<file path="config.mk">
export PLATFORM = ihp-sg13g2
export DESIGN_NAME = pipelined_adder
export DESIGN_NICKNAME = d
export VERILOG_FILES = /design/src/rtl/pipelined_adder_pkg.sv /design/src/rtl/pipelined_adder_chunk.sv /design/src/rtl/pipelined_adder.sv
export SDC_FILE = /design/constraint.sdc
export NUM_CORES = 1
export LEC_CHECK = 0
export CAP_MARGIN = 20
export CORE_ASPECT_RATIO = 1.4
export CORE_UTILIZATION = 38
export DETAILED_ROUTE_END_ITERATION = 6
export DONT_BUFFER_PORTS = 1
export GPL_TIMING_DRIVEN = 0
export PLACE_DENSITY = 0.61
export SYNTH_ARGS = -nofsm -noshare
export SYNTH_HDL_FRONTEND = slang
export SYNTH_SLANG_ARGS = --single-unit
</file>
<file path="constraint.sdc">
create_clock -name clk -period 2.17 [get_ports clk]
set_clock_uncertainty 0.1 [all_clocks]
set_input_delay 0.1085 -clock clk [delete_from_list [all_inputs] [get_ports clk]]
set_output_delay 0.1085 -clock clk [all_outputs]
set_load 0.01 [all_outputs]
</file>
<file path="src/rtl/pipelined_adder_pkg.sv">
// Shared constants and elaboration helpers for the pipelined adder/subtractor.
package pipelined_adder_pkg;

  localparam logic MODE_ADD = 1'b0;
  localparam logic MODE_SUB = 1'b1;

  // Returns the per-stage chunk width, or 0 when the parameter pair is illegal.
  function automatic int chunk_width(input int width, input int stages);
    if (width < 2 || stages < 1) return 0;
    if ((width % stages) != 0) return 0;
    return width / stages;
  endfunction

endpackage

</file>
<file path="src/rtl/pipelined_adder_chunk.sv">
// Combinational C-bit ripple-carry slice built from single-bit full-adder cells.
module adder_fa_cell (
  input  logic x,
  input  logic y,
  input  logic cin,
  output logic s,
  output logic co
);

  assign s  = x ^ y ^ cin;
  assign co = (x & y) | (cin & (x ^ y));

endmodule

module adder_chunk
  import pipelined_adder_pkg::*;
#(
  parameter int C = 4
) (
  input  logic [C-1:0] x,
  input  logic [C-1:0] y,
  input  logic         cin,
  output logic [C-1:0] s,
  output logic         co,
  output logic         c_msb_in
);

  logic [C:0] c;

  assign c[0] = cin;

  for (genvar gi = 0; gi < C; gi++) begin : g_bit
    adder_fa_cell u_fa (
      .x   (x[gi]),
      .y   (y[gi]),
      .cin (c[gi]),
      .s   (s[gi]),
      .co  (c[gi+1])
    );
  end

  assign co       = c[C];
  // Carry into the top bit; XORed with co it yields signed overflow.
  assign c_msb_in = c[C-1];

endmodule

</file>
<file path="src/rtl/pipelined_adder.sv">
// Pipelined ripple-carry adder/subtractor: one C-bit chunk resolved per register stage,
// with a single global advance enable driven by the output handshake.
module pipelined_adder
  import pipelined_adder_pkg::*;
#(
  parameter int WIDTH  = 8,
  parameter int STAGES = 2
) (
  input  logic             clk,
  input  logic             rst_n,
  input  logic             in_valid,
  output logic             in_ready,
  input  logic [WIDTH-1:0] a,
  input  logic [WIDTH-1:0] b,
  input  logic             ci,
  input  logic             sub,
  output logic             out_valid,
  input  logic             out_ready,
  output logic [WIDTH-1:0] S,
  output logic             cout,
  output logic             ovf
);

  localparam int C = chunk_width(WIDTH, STAGES);

  if (C == 0) begin : g_bad_params
    $error("pipelined_adder: WIDTH must be >= 2 and a multiple of STAGES");
  end

  logic             en;
  logic [WIDTH-1:0] b_eff;
  logic             cin_eff;
  logic             ovf_q;

  // Index k holds what stage k consumes; index STAGES is the output register view.
  logic [WIDTH-1:0] a_stg   [STAGES];
  logic [WIDTH-1:0] b_stg   [STAGES];
  logic             cmsb_stg[STAGES];
  logic [WIDTH-1:0] sum_stg [STAGES+1];
  logic             c_stg   [STAGES+1];
  logic             v_stg   [STAGES+1];

  assign out_valid = v_stg[STAGES];
  assign en        = !out_valid || out_ready;
  assign in_ready  = en;

  assign b_eff   = (sub == MODE_SUB) ? ~b : b;
  assign cin_eff = (sub == MODE_SUB) ? 1'b1 : ci;

  assign a_stg[0]   = a;
  assign b_stg[0]   = b_eff;
  assign sum_stg[0] = '0;
  assign c_stg[0]   = cin_eff;
  assign v_stg[0]   = in_valid && in_ready;

  for (genvar gi = 0; gi < STAGES; gi++) begin : g_stage
    logic [C-1:0]     s_c;
    logic             co_c;
    logic [WIDTH-1:0] sum_d;
    logic [WIDTH-1:0] sum_q;
    logic             co_q;
    logic             v_q;

    adder_chunk #(.C(C)) u_chunk (
      .x        (a_stg[gi][gi*C +: C]),
      .y        (b_stg[gi][gi*C +: C]),
      .cin      (c_stg[gi]),
      .s        (s_c),
      .co       (co_c),
      .c_msb_in (cmsb_stg[gi])
    );

    always_comb begin
      sum_d              = sum_stg[gi];
      sum_d[gi*C +: C]   = s_c;
    end

    always_ff @(posedge clk or negedge rst_n) begin
      if (!rst_n) begin
        sum_q <= '0;
        co_q  <= 1'b0;
        v_q   <= 1'b0;
      end else if (en) begin
        sum_q <= sum_d;
        co_q  <= co_c;
        v_q   <= v_stg[gi];
      end
    end

    assign sum_stg[gi+1] = sum_q;
    assign c_stg[gi+1]   = co_q;
    assign v_stg[gi+1]   = v_q;

    if (gi < STAGES - 1) begin : g_fwd
      // Operands travel alongside the partial sum so later stages see their chunks.
      logic [WIDTH-1:0] a_q;
      logic [WIDTH-1:0] b_q;

      always_ff @(posedge clk or negedge rst_n) begin
        if (!rst_n) begin
          a_q <= '0;
          b_q <= '0;
        end else if (en) begin
          a_q <= a_stg[gi];
          b_q <= b_stg[gi];
        end
      end

      assign a_stg[gi+1] = a_q;
      assign b_stg[gi+1] = b_q;
    end else begin : g_last
      always_ff @(posedge clk or negedge rst_n) begin
        if (!rst_n) begin
          ovf_q <= 1'b0;
        end else if (en) begin
          ovf_q <= cmsb_stg[gi] ^ co_c;
        end
      end
    end
  end

  assign S    = sum_stg[STAGES];
  assign cout = c_stg[STAGES];
  assign ovf  = ovf_q;

endmodule

</file>
# --- Yosys cells after proc, flatten, opt, wreduce, memory -nomap -nowiden ---
# Index checks and enable logic that the tools add are counted.
totals:
  word_cells: 56
  register_bits: 33
  input_bits: 22
op_classes:
  bitwise_logic: 42
  muxes: 2
  reduce_logical: 3
op_table:
  columns: ["cell", "n"]
  rows:
  - ["$xor A1 B1 Y1", 17]
  - ["$and A1 B1 Y1", 16]
  - ["$mux W8", 1]
  - ["$not A8 Y8", 1]
  - ["$or A1 B1 Y1", 8]
  - ["$logic_and A1 B1 Y1", 1]
  - ["$logic_not A1 Y1", 1]
  - ["$logic_or A1 B1 Y1", 1]
  - ["$mux W1", 1]

# --- Longest topological paths before layout ---
# Gate-level depths: netlist of run 1.
logic_depth:
  word_depth: 11
  mapped_depth: 7

# --- By module ---
# A second synthesis of run 1 with hierarchy kept.
hier_totals:
  cells_unflattened: 105
  hier_area_um2: 2378.7
modules_own_cells:
  columns: ["module", "cells_each", "n_inst", "area_each_um2"]
  rows:
  - ["pipelined_adder", 65, 1, 1957.7]
  - ["adder_fa_cell", 5, 8, 52.6]

# --- Least setup slack after synthesis of run 1 ---
# No wires, ideal clock.
synth_path:
  kind: "input to register"
  startpoint: "in b[0]"
  endpoint: "reg g_stage[0].co_q"
  t_arrival_ns: 0.853
  t_required_ns: 1.951
  path_buffers: 1
  path_stages: 7
  slack_ns: 1.099
  setup_time_ns: 0.119
  path_cell_list: "a221oi_1 a21o_1 a221oi_1 buf_2 o21ai_1 a221oi_1 mux2_1"
synth_between:
  elab_chain_cells: 11
synth_lines:
  columns: ["element", "line_no", "text"]
  rows:
  - ["start, declared", "pipelined_adder.sv:14", "input logic [WIDTH-1:0] b,"]
  - ["$not A8 Y8", "pipelined_adder.sv:47", "assign b_eff = (sub == MODE_SUB) ? ~b : b;"]
  - ["$mux W8 *", "pipelined_adder.sv:47", null]
  - ["$xor A1 B1 Y1", "pipelined_adder_chunk.sv:11", "assign co = (x & y) | (cin & (x ^ y));"]
  - ["$and A1 B1 Y1", "pipelined_adder_chunk.sv:11", null]
  - ["$or A1 B1 Y1 *", "pipelined_adder_chunk.sv:11", null]
  - ["$and A1 B1 Y1 *", "pipelined_adder_chunk.sv:11", null]
  - ["$or A1 B1 Y1 *", "pipelined_adder_chunk.sv:11", null]
  - ["$and A1 B1 Y1 *", "pipelined_adder_chunk.sv:11", null]
  - ["$or A1 B1 Y1 *", "pipelined_adder_chunk.sv:11", null]
  - ["$and A1 B1 Y1 *", "pipelined_adder_chunk.sv:11", null]
  - ["$or A1 B1 Y1 *", "pipelined_adder_chunk.sv:11", null]
  - ["end signal, assigned", "pipelined_adder.sv:85", "co_q <= co_c;"]
  - ["end, declared", "pipelined_adder.sv:61", "logic co_q;"]
# Every way passes the cells marked *; elsewhere a longest branch is shown, timed or not.
# A chain may end at the register's enable or synchronous reset.

# --- Worst setup path after layout of run 1 ---
layout_path:
  startpoint: "reg g_stage[1].v_q (netlist: out_valid)"
  endpoint: "out in_ready"
layout_between:
  elab_chain_cells: 2
layout_lines:
  columns: ["element", "line_no", "text"]
  rows:
  - ["start, declared", "pipelined_adder.sv:62", "logic v_q;"]
  - ["start signal, assigned", "pipelined_adder.sv:86", "v_q <= v_stg[gi];"]
  - ["$logic_not A1 Y1", "pipelined_adder.sv:44", "assign en = !out_valid || out_ready;"]
  - ["$logic_or A1 B1 Y1", "pipelined_adder.sv:44", null]
  - ["end, declared", "pipelined_adder.sv:12", "output logic in_ready,"]
# No other way between the ends.

==> impl_metrics.toml, run 1 <==
[sta]
setup_viol = 0
drv_fanout = 0
finalHoldViolCount = 0
finalCritPeriodShare_pct = 69.8
postLayoutSetupSlackWorst_ns = 0.655
slew_headroom_pct = 90.8
post-route-min-period_ns = 1.51
maxSlewViolCount = 0
tightest_slew_ns = 0.231
rsz0062_at_grt = "false"
hold_slack_ns = 0.0354
fmax_mhz = 660
tns_ns = 0

[pwr]
ir_drop_mv = 4.57
powerDensity_nw_per_um2 = 422
total_leakage_power_nw = 240

[logic_synthesis]
synth_nets = 174
yosys.area_share.simple_pct = 16.1
yosys.cell_types.count = 25
avgSynthCellArea_um2 = 17.0
synth_compound_area_share_pct = 13.6
synthCells = 152
synthXorXnorAreaFrac_pct = 11.3
syn_area_um2 = 2580
synth_seq_cells = 25
synth_comb_area_leader = "simple AND/OR/NAND/NOR gates"
ys_seq_area_share_pct = 47.5
synthMuxAreaShare_pct = 8.44
yosysWarnings = 1

[worst_setup_path]
endpoint_kind = "output pin"
worst-setup-path-type = "flop to output pin"
path_max_fanout = 8
critical_path_required_ns = 1.96
worstPathArrival_ns = 1.31
startpoint_type = "flop"

[grt]
antenna_found_initial = 0
grt_pass1_wl_um = 7240
grt_pass1_vias = 1117
grtUsageTotal_pct = 4.78
grt_max_degree = 26
grt_overflow = 0

[detailed_routing]
via_per_inst = 6.18
wl_per_cell_um = 25.4
drc_errors = 0
drt-metal2-wl_um = 2650
metal4WireLength_um = 41
dr.max_layer_used = "Metal4"
route.metal3.wl_um = 1840
drt_iter0_drc = 47
num_vias = 1106
firstDrtPassIters = 4
wirelength_um = 4540
ant_nets = 0

[place]
pre_cts_slack_ns = 0.659
finalWeightedCongestion = 0.511
dp_hpwl_um = 3440
io_buffers = 0

[cts]
clock_latency_ns = 0.19
clkTransAtPathRegs_ns = 0.05
numCtsBuffers = 5
cts_buffer_depth = 2
cts_setup_buffers = 0
tritoncts = "done"
cts_root_buf = "buf_4"
cts_sinks = 25
htree_levels = 2

[cells_and_area]
layout-drive-gt1-share_pct = 5.59
seqCellArea_um2 = 1220
multi_input_area_um2 = 1270
diodes = 0
final_nets = 200
nFillCells = 408
area_growth_pct = 12.3

[outcome]
status = "finished, final reports clean"

[die]
io_pins = 34
num_rows = 25
start_util_pct = 39.5
core_um2 = 6530
fp.dieW_um = 105
tapCellCount = 0
die_h_um = 132
die_area_um2 = 13900

[hold_path]
hold_path.class = "input port to flop"

[job]
maxCapViolCount = 0
## path summary, 6_finish.rpt
| check | startpoint | endpoint | slack, ns | cells after the start |
|---|---|---|---|---|
| min | a[0] | g_stage[0].sum_q[0] | 0.04 | 3 |
| max reg2reg | out_valid | g_stage[0].g_fwd.a_q[6] | 0.67 | 7 |
| max in group asynchronous | rst_n | g_stage[0].g_fwd.a_q[7] | 1.00 | 4 |
| max | out_valid | in_ready | 0.66 | 6 |
| min reg2reg | g_stage[0].v_q | out_valid | 0.19 | 1 |
| min in group asynchronous | rst_n | g_stage[0].co_q | 0.46 | 2 |
## kinds of logic (layout without fill, tap and decap cells)
family / after synthesis / after routing
buffers and inverters: 12 / 39
multiplexers: 12 / 12
AND/OR/NAND/NOR: 49 / 49
AO/OA/AOI/OAI: 34 / 34
XOR/XNOR: 20 / 20
flip-flops: 25 / 25
## cell type report
type	count	share of cell area (%)
plain buffers	6	1.63
inverters	6	1.19
multi-input cells	115	44.0
clock inverters	3	0.564
repair buffers	19	7.89
clock buffers	5	2.50
flip-flops and latches	25	42.3
## routing by layer
metal / GRT usage (%) / vias up
Metal5: 0 / -
Metal2: 13.0 / 499
Metal4: 0 / 0
Metal3: 6.90 / 16
Metal1: - / 591
## synthesized netlist by cell type (all sizes together)
| cell type | n | share of area, % |
|---|---|---|
| a21o | 5 | 2.5 |
| a21oi | 7 | 2.7 |
| a221oi | 3 | 1.7 |
| a22oi | 1 | 0.42 |
| and2 | 2 | 0.70 |
| and3 | 2 | 0.98 |
| buf | 6 | 1.8 |
| dfrbpq | 25 | 47 |
| inv | 6 | 1.3 |
| mux2 | 12 | 8.4 |
| nand2 | 20 | 5.6 |
| nand2b | 4 | 1.4 |
| nand3 | 4 | 1.4 |
| nor2 | 9 | 2.5 |
| nor2b | 2 | 0.70 |
| nor3 | 3 | 1.1 |
| nor4 | 1 | 0.84 |
| o21ai | 18 | 6.3 |
| or2 | 1 | 0.35 |
| or3 | 1 | 0.49 |
| xnor2 | 14 | 7.9 |
| xor2 | 6 | 3.4 |
## critical path, cell delays in order, from the launching register on
cell and delay (ns):
dfrbpq_1 0.22, nor2b_1 0.12, buf_1 0.11, buf_1 0.20, inv_2 0.14, buf_2 0.13
buf_1 0.19
## stage by stage
| stage | utilization (%) | instances | cell area, um^2 | power [W] |
|---|---|---|---|---|
| after global routing | 44.4 | 179 | 2900 | 0.00129 |
| after CTS | 43.9 | 175 | 2870 | 0.00123 |
| final | 44.4 | 179 | 2900 | 0.00122 |
| after detailed placement | 40.1 | 157 | 2620 | 0.00103 |
| after global placement | 39.5 | 152 | 2580 | 0.00101 |
| after floorplan | - | 152 | 2580 | 0.000976 |
## power by group
part	internal [W]	switching, W
Combinational	0.000111	0.0000959
Sequential	0.000761	0.0000660
Clock	0.0000893	0.000100
Total	0.000962	0.000262
## state kept, by name, summed over array words and instances, names as in the netlist
signal,count
S,8
g_stage.g_fwd.a_q,4
g_stage.g_fwd.b_q,4
g_stage.sum_q,4
cout,1
g_stage.co_q,1
g_stage.v_q,1
out_valid,1
ovf,1
## repair_timing
item | in CTS | in global routing
endpoints found under the hold margin | 34 | 0
resized for setup | 0 | 0
hold buffers | 10 | 0
## placed cells by master, fill, tap and decap left out, drive strengths merged, types with 6 or more instances in the layout
| cell type | netlist | routed |
|---|---|---|
| dfrbpq | 25 | 25 |
| nor2 | 9 | 9 |
| o21ai | 18 | 18 |
| xnor2 | 14 | 14 |
| a21oi | 7 | 7 |
| mux2 | 12 | 12 |
| buf | 6 | 20 |
| nand2 | 20 | 20 |
| inv | 6 | 9 |
| dlygate4sd3 | 0 | 10 |
| xor2 | 6 | 6 |
(Power assumes the default switching activity.)
==> run 2: changes to the inputs <==
- ABC_AREA: default -> 1
- clock period: 2.17 -> 1.6 ns (I/O delays scaled with it)
==> run 2 against run 1 <==
- register-to-register slack got worse by 0.48 ns
- synthesized cell count decreased by 9.2%
- cell area decreased by 5.8%
- synthesized area decreased by 8.2%
- highest routed layer unchanged
- setup slack got worse by 0.51 ns
- hold slack got worse by 0.022 ns
- combinational power increased by 37%
- via count decreased by 14%
- sequential share of layout area increased by 2.6 points
- flip-flop and latch count unchanged
- largest power group unchanged
==> impl_metrics.toml, run 2 <==
[place]
dp_hpwl_um = 3110
io_buffers = 0
finalWeightedCongestion = 0.498

[grt]
grt_pass1_wl_um = 6490
grt_overflow = 0
antenna_found_initial = 0
grtUsageTotal_pct = 4.71
grt_max_degree = 26
grt_pass1_vias = 997

[worst_setup_path]
critical_path_required_ns = 1.42
critPathCapture = "in_ready"
path_cells = "nor2b_1, buf_1, buf_2, inv_2, buf_1, buf_8, buf_2"
r2r_start = "out_valid"
rr_worst_depth = 9
r2r-end = "S[6]"
endpoint_kind = "output pin"
worstPathArrival_ns = 1.28
worst-setup-path-type = "flop to output pin"
reg2reg_slack_ns = 0.19
worstSetupStartpoint = "out_valid"
slowest_stage = "dfrbpq_1"
cp_slowest_stage_delay_ns = 0.22
startpoint_type = "flop"
path_max_fanout = 8

[logic_synthesis]
ys_seq_area_share_pct = 51.7
syn_area_um2 = 2370
synth_largest_area_cell = "dfrbpq_1"
yosys.cell_types.count = 22
synth-main-ff-cell = "dfrbpq_1"
synthCells = 138
synthTopCellsByCount = "nand2_1, dfrbpq_1, o21ai_1, xnor2_1"
synth_nets = 160
synth.area.top_cells = "dfrbpq_1, nand2_1, xnor2_1"
yosysWarnings = 1
synth_seq_cells = 25
avgSynthCellArea_um2 = 17.2
synth.most_common_cell = "nand2_1"
yosys.area.top_type_share_pct = 51.7

[detailed_routing]
firstDrtPassIters = 4
wirelength_um = 4140
ant_nets = 0
drc_errors = 0
num_vias = 947
drt_iter0_drc = 56
via_per_inst = 5.64
wl_per_cell_um = 24.7

[cts]
clkTransAtPathRegs_ns = 0.05
numCtsBuffers = 5
clock_latency_ns = 0.20
cts_sinks = 25
cts_root_buf = "buf_4"
tritoncts = "done"
htree_levels = 2
cts_buffer_depth = 2

[sta]
drv_fanout = 0
fmax_mhz = 687
finalCritPeriodShare_pct = 91.0
hold_slack_ns = 0.0138
tightest_slew_ns = 0.249
rsz0062_at_grt = "false"
tns_ns = 0
setup_viol = 0
slew_headroom_pct = 90.1
post-route-min-period_ns = 1.46
maxSlewViolCount = 0
finalHoldViolCount = 0

[cells_and_area]
final_nets = 189
mostFrequentLayoutCell = "nand2_1"
nFillCells = 365
layout_common_cells = "nand2_1, dfrbpq_1, inv_1, dlygate4sd3_1, buf_1"
area_growth_pct = 15.2
largest_reg_flops = 8
layout-drive-gt1-share_pct = 11.3
diodes = 0

[die]
core_um2 = 6010
start_util_pct = 39.4
fp.dieW_um = 102
num_rows = 24
die_h_um = 128
io_pins = 34
tapCellCount = 0
die_area_um2 = 13100

[pwr]
total_leakage_power_nw = 220
powerDensity_nw_per_um2 = 606
ir_drop_mv = 3.83

[outcome]
status = "finished, final reports clean"

[job]
maxCapViolCount = 0

[hold_path]
hold_path.class = "input port to flop"
## run 2: timing repair
item / 4_1_cts / 5_1_grt
endpoints found under the hold margin: 35 / 0
resized for setup: 1 / 1
endpoints found under the setup margin: 4 / 5
hold buffers: 12 / 0
setup buffers: 0 / 0
## run 2: logic make-up (layout without fill, tap and decap cells)
| group | Yosys count | count (layout) | share of synthesized area (%) |
|---|---|---|---|
| AO/OA/AOI/OAI | 20 | 20 | 8.05 |
| XOR/XNOR | 18 | 18 | 11.0 |
| buffers and inverters | 15 | 45 | 6.21 |
| flip-flops | 25 | 25 | 51.7 |
| multiplexers | 5 | 5 | 3.83 |
| AND/OR/NAND/NOR | 55 | 55 | 19.2 |
## run 2: per-stage QoR
stage	cells	setup WS, ns	power, W	util [%]	area (um^2)
6_report	168	0.145	0.00165	45.4	2730
5_1_grt	168	0.0234	0.00174	45.4	2730
4_1_cts	164	0.0459	0.00166	44.9	2700
3_5_place_dp	144	0.00589	0.00138	40.1	2410
3_3_place_gp	138	0.387	0.00136	39.4	2370
2_1_floorplan	138	0.537	0.00131	-	2370
## run 2: how the worst min path moves through the flow
stage | start | endpoint | depth (start not counted)
after detailed placement | rst_n | S[5] | 0
after floorplan | rst_n | S[0] | 0
after CTS | ci | g_stage[0].sum_q[0] | 3
final | ci | g_stage[0].sum_q[0] | 3
after global routing | ci | g_stage[0].sum_q[0] | 3
after global placement | rst_n | g_stage[0].g_fwd.b_q[5] | 0
## run 2: area by class of cell
class                   instances  area [um^2]  share of cell area (%)
clock buffers                   5         72.6                    2.66
clock inverters                 3         16.3                   0.598
inverters                      10         56.2                    2.06
flip-flops and latches         25         1220                    44.9
plain buffers                   5         90.7                    3.32
repair buffers                 22          272                    9.97
multi-input cells              98          996                    36.5
## run 2: layer usage
| layer | GRT usage [%] | wire length (um) | up-vias |
|---|---|---|---|
| Metal1 | - | - | 521 |
| Metal2 | 12.3 | 2290 | 422 |
| Metal3 | 7.31 | 1830 | 4 |
| Metal4 | 0 | 19 | 0 |
| Metal5 | 0 | 0 | - |
## run 2: where the power goes
group	total (W)	switching (W)	internal, W
sequential	0.00111	0.0000826	0.00103
clock	0.000256	0.000135	0.000121
combinational	0.000283	0.000142	0.000141
## run 2: critical path: cells and delay by family (launching register included)
family	cells	cell delay, ns
flops	1	0.22
simple gates	1	0.12
buf+inv	6	0.74
==> run 3: changes to the inputs <==
- SETUP_SLACK_MARGIN: default -> 0.4
==> run 3 against run 2 <==
- power grew 2.7%
- core utilization rose by 2.1 points
- flip-flop and latch count is the same
- non-clock buffer count grew 8
- setup slack gained 0.29 ns
- via count up 5.9%
- critical path depth grew 3
- sequential share of layout area down 1.8 points
- fmax up 25%
==> impl_metrics.toml, run 3 (synthesis gave the netlist of run 2 again) <==
[die]
fp.dieW_um = 102
core_um2 = 6010
die_area_um2 = 13100
num_rows = 24
start_util_pct = 39.4
die_h_um = 128
tapCellCount = 0
io_pins = 34

[detailed_routing]
ant_nets = 0
wirelength_um = 4420
via_per_inst = 5.70
wl_per_cell_um = 25.1
num_vias = 1003
firstDrtPassIters = 4
drt_iter0_drc = 51
drc_errors = 0

[grt]
grt_overflow = 0
grt_pass1_wl_um = 6560
antenna_found_initial = 0
grt_max_degree = 26
grtUsageTotal_pct = 4.77
grt_pass1_vias = 1007

[hold_path]
hold_depth = 3
min_from = "ci"
hold_path.class = "input port to flop"
worstHoldEndpoint = "g_stage[0].sum_q[0]"

[worst_setup_path]
slowest_stage = "dfrbpq_2"
worst-setup-path-type = "flop to flop"
rr_worst_depth = 10
critical_path_required_ns = 1.58
path_max_fanout = 3
worstPathArrival_ns = 1.15
cp_slowest_stage_delay_ns = 0.20
endpoint_kind = "flop"
r2r-end = "S[7]"
cp_common_cell = "nand2_1"
r2r_start = "g_stage[0].g_fwd.b_q[4]"
path_cells = "xor2_1, nand2_1, o21ai_1, nand2_1, o21ai_1, nand2_2, nand2_2, nand2b_1, nand3_1, nand2_1"
reg2reg_slack_ns = 0.43
startpoint_type = "flop"

[cells_and_area]
layout-drive-gt1-share_pct = 17.0
largest_reg_flops = 8
nFillCells = 365
multi_input_area_um2 = 1010
seqCellArea_um2 = 1230
final_nets = 197
mostFrequentLayoutCell = "nand2_1"
layout_common_cells = "nand2_1, dfrbpq_1, buf_1"
finalInstanceArea_um2 = 2860
area_growth_pct = 20.6
diodes = 0

[sta]
hold_slack_ns = 0.0125
setup_viol = 0
slew_headroom_pct = 90.6
maxSlewViolCount = 0
fmax_mhz = 856
finalHoldViolCount = 0
rsz0062_at_grt = "true"
tns_ns = 0
post-route-min-period_ns = 1.17
drv_fanout = 0
tightest_slew_ns = 0.237
finalCritPeriodShare_pct = 73.0

[pwr]
powerDensity_nw_per_um2 = 594
ir_drop_mv = 3.89
power.total_w = 0.00170
total_leakage_power_nw = 213

[cts]
tritoncts = "done"
cts_sinks = 25
numCtsBuffers = 5
cts_buffer_depth = 2
clock_latency_ns = 0.20
clkTransAtPathRegs_ns = 0.05
htree_levels = 2
cts_root_buf = "buf_4"

[place]
dp_hpwl_um = 3110
io_buffers = 0
finalWeightedCongestion = 0.498
post_dp_cell_area_um2 = 2410

[outcome]
status = "finished, final reports clean"

[job]
maxCapViolCount = 0
run 3: cell types whose count changed in the layout (fill, tap and decap cells not counted):
cell	delta
buf_1	+3
nor2b_1	-1
dfrbpq_2	+3
buf_2	+2
nand2_2	+2
nor2b_2	+1
buf_8	+3
dfrbpq_1	-3
nand2_1	-2
run 3: area by class of cell:
| class | count | share of cell area (%) |
|---|---|---|
| multi-input combinational | 98 | 35.3 |
| clock buffer | 5 | 2.54 |
| sequential | 25 | 43.1 |
| clock inverter | 3 | 0.572 |
| buffer | 5 | 3.24 |
| timing repair buffer | 30 | 13.3 |
| inverter | 10 | 1.97 |
run 3: critical path, delay by kind of cell, from the launching register on:
| kind | cells | cell delay [ns] |
|---|---|---|
| flip-flops | 1 | 0.20 |
| AO/OA/AOI/OAI | 2 | 0.15 |
| XOR/XNOR | 1 | 0.12 |
| AND/OR/NAND/NOR | 7 | 0.47 |
run 3: where the power goes:
part	total, W	switching [W]	internal [W]
clock network	0.000257	0.000136	0.000121
registers	0.00112	0.0000842	0.00103
logic	0.000322	0.000157	0.000165
total	0.00170	0.000377	0.00132
run 3: what timing repair did:
| item | CTS | global route |
|---|---|---|
| endpoints found under the hold margin | 35 | 0 |
| hold buffers | 12 | 0 |
| gates cloned | 0 | 0 |
| resized for setup | 10 | 9 |
| setup buffers | 2 | 6 |
| pin swaps | 2 | 4 |
| endpoints found under the setup margin | 20 | 9 |
run 3: routing by layer:
metal	vias to the layer above	GRT usage, %	wire length [um]
Metal2	446	12.6	2510
Metal1	541	-	-
Metal3	16	7.33	1850
Metal5	-	0	0
Metal4	0	0	57
run 3: per-stage QoR:
stage	instances	util, %	setup slack, ns
after floorplan	138	-	0.537
after global placement	138	39.4	0.387
after global routing	176	47.5	0.305
final	176	47.5	0.432
after CTS	166	45.7	0.391
after detailed placement	144	40.1	0.00589
run 3: worst max-delay path by stage:
stage                            start             endpoint  cells past startpoint
6_report       g_stage[0].g_fwd.b_q[4]                 S[7]                     10
2_1_floorplan  g_stage[0].g_fwd.b_q[4]                 S[7]                     10
3_3_place_gp                 out_valid      g_stage[0].co_q                      5
4_1_cts                      out_valid             in_ready                      7
3_5_place_dp                 out_valid  g_stage[0].sum_q[0]                      9
5_1_grt        g_stage[0].g_fwd.b_q[4]                  ovf                     10
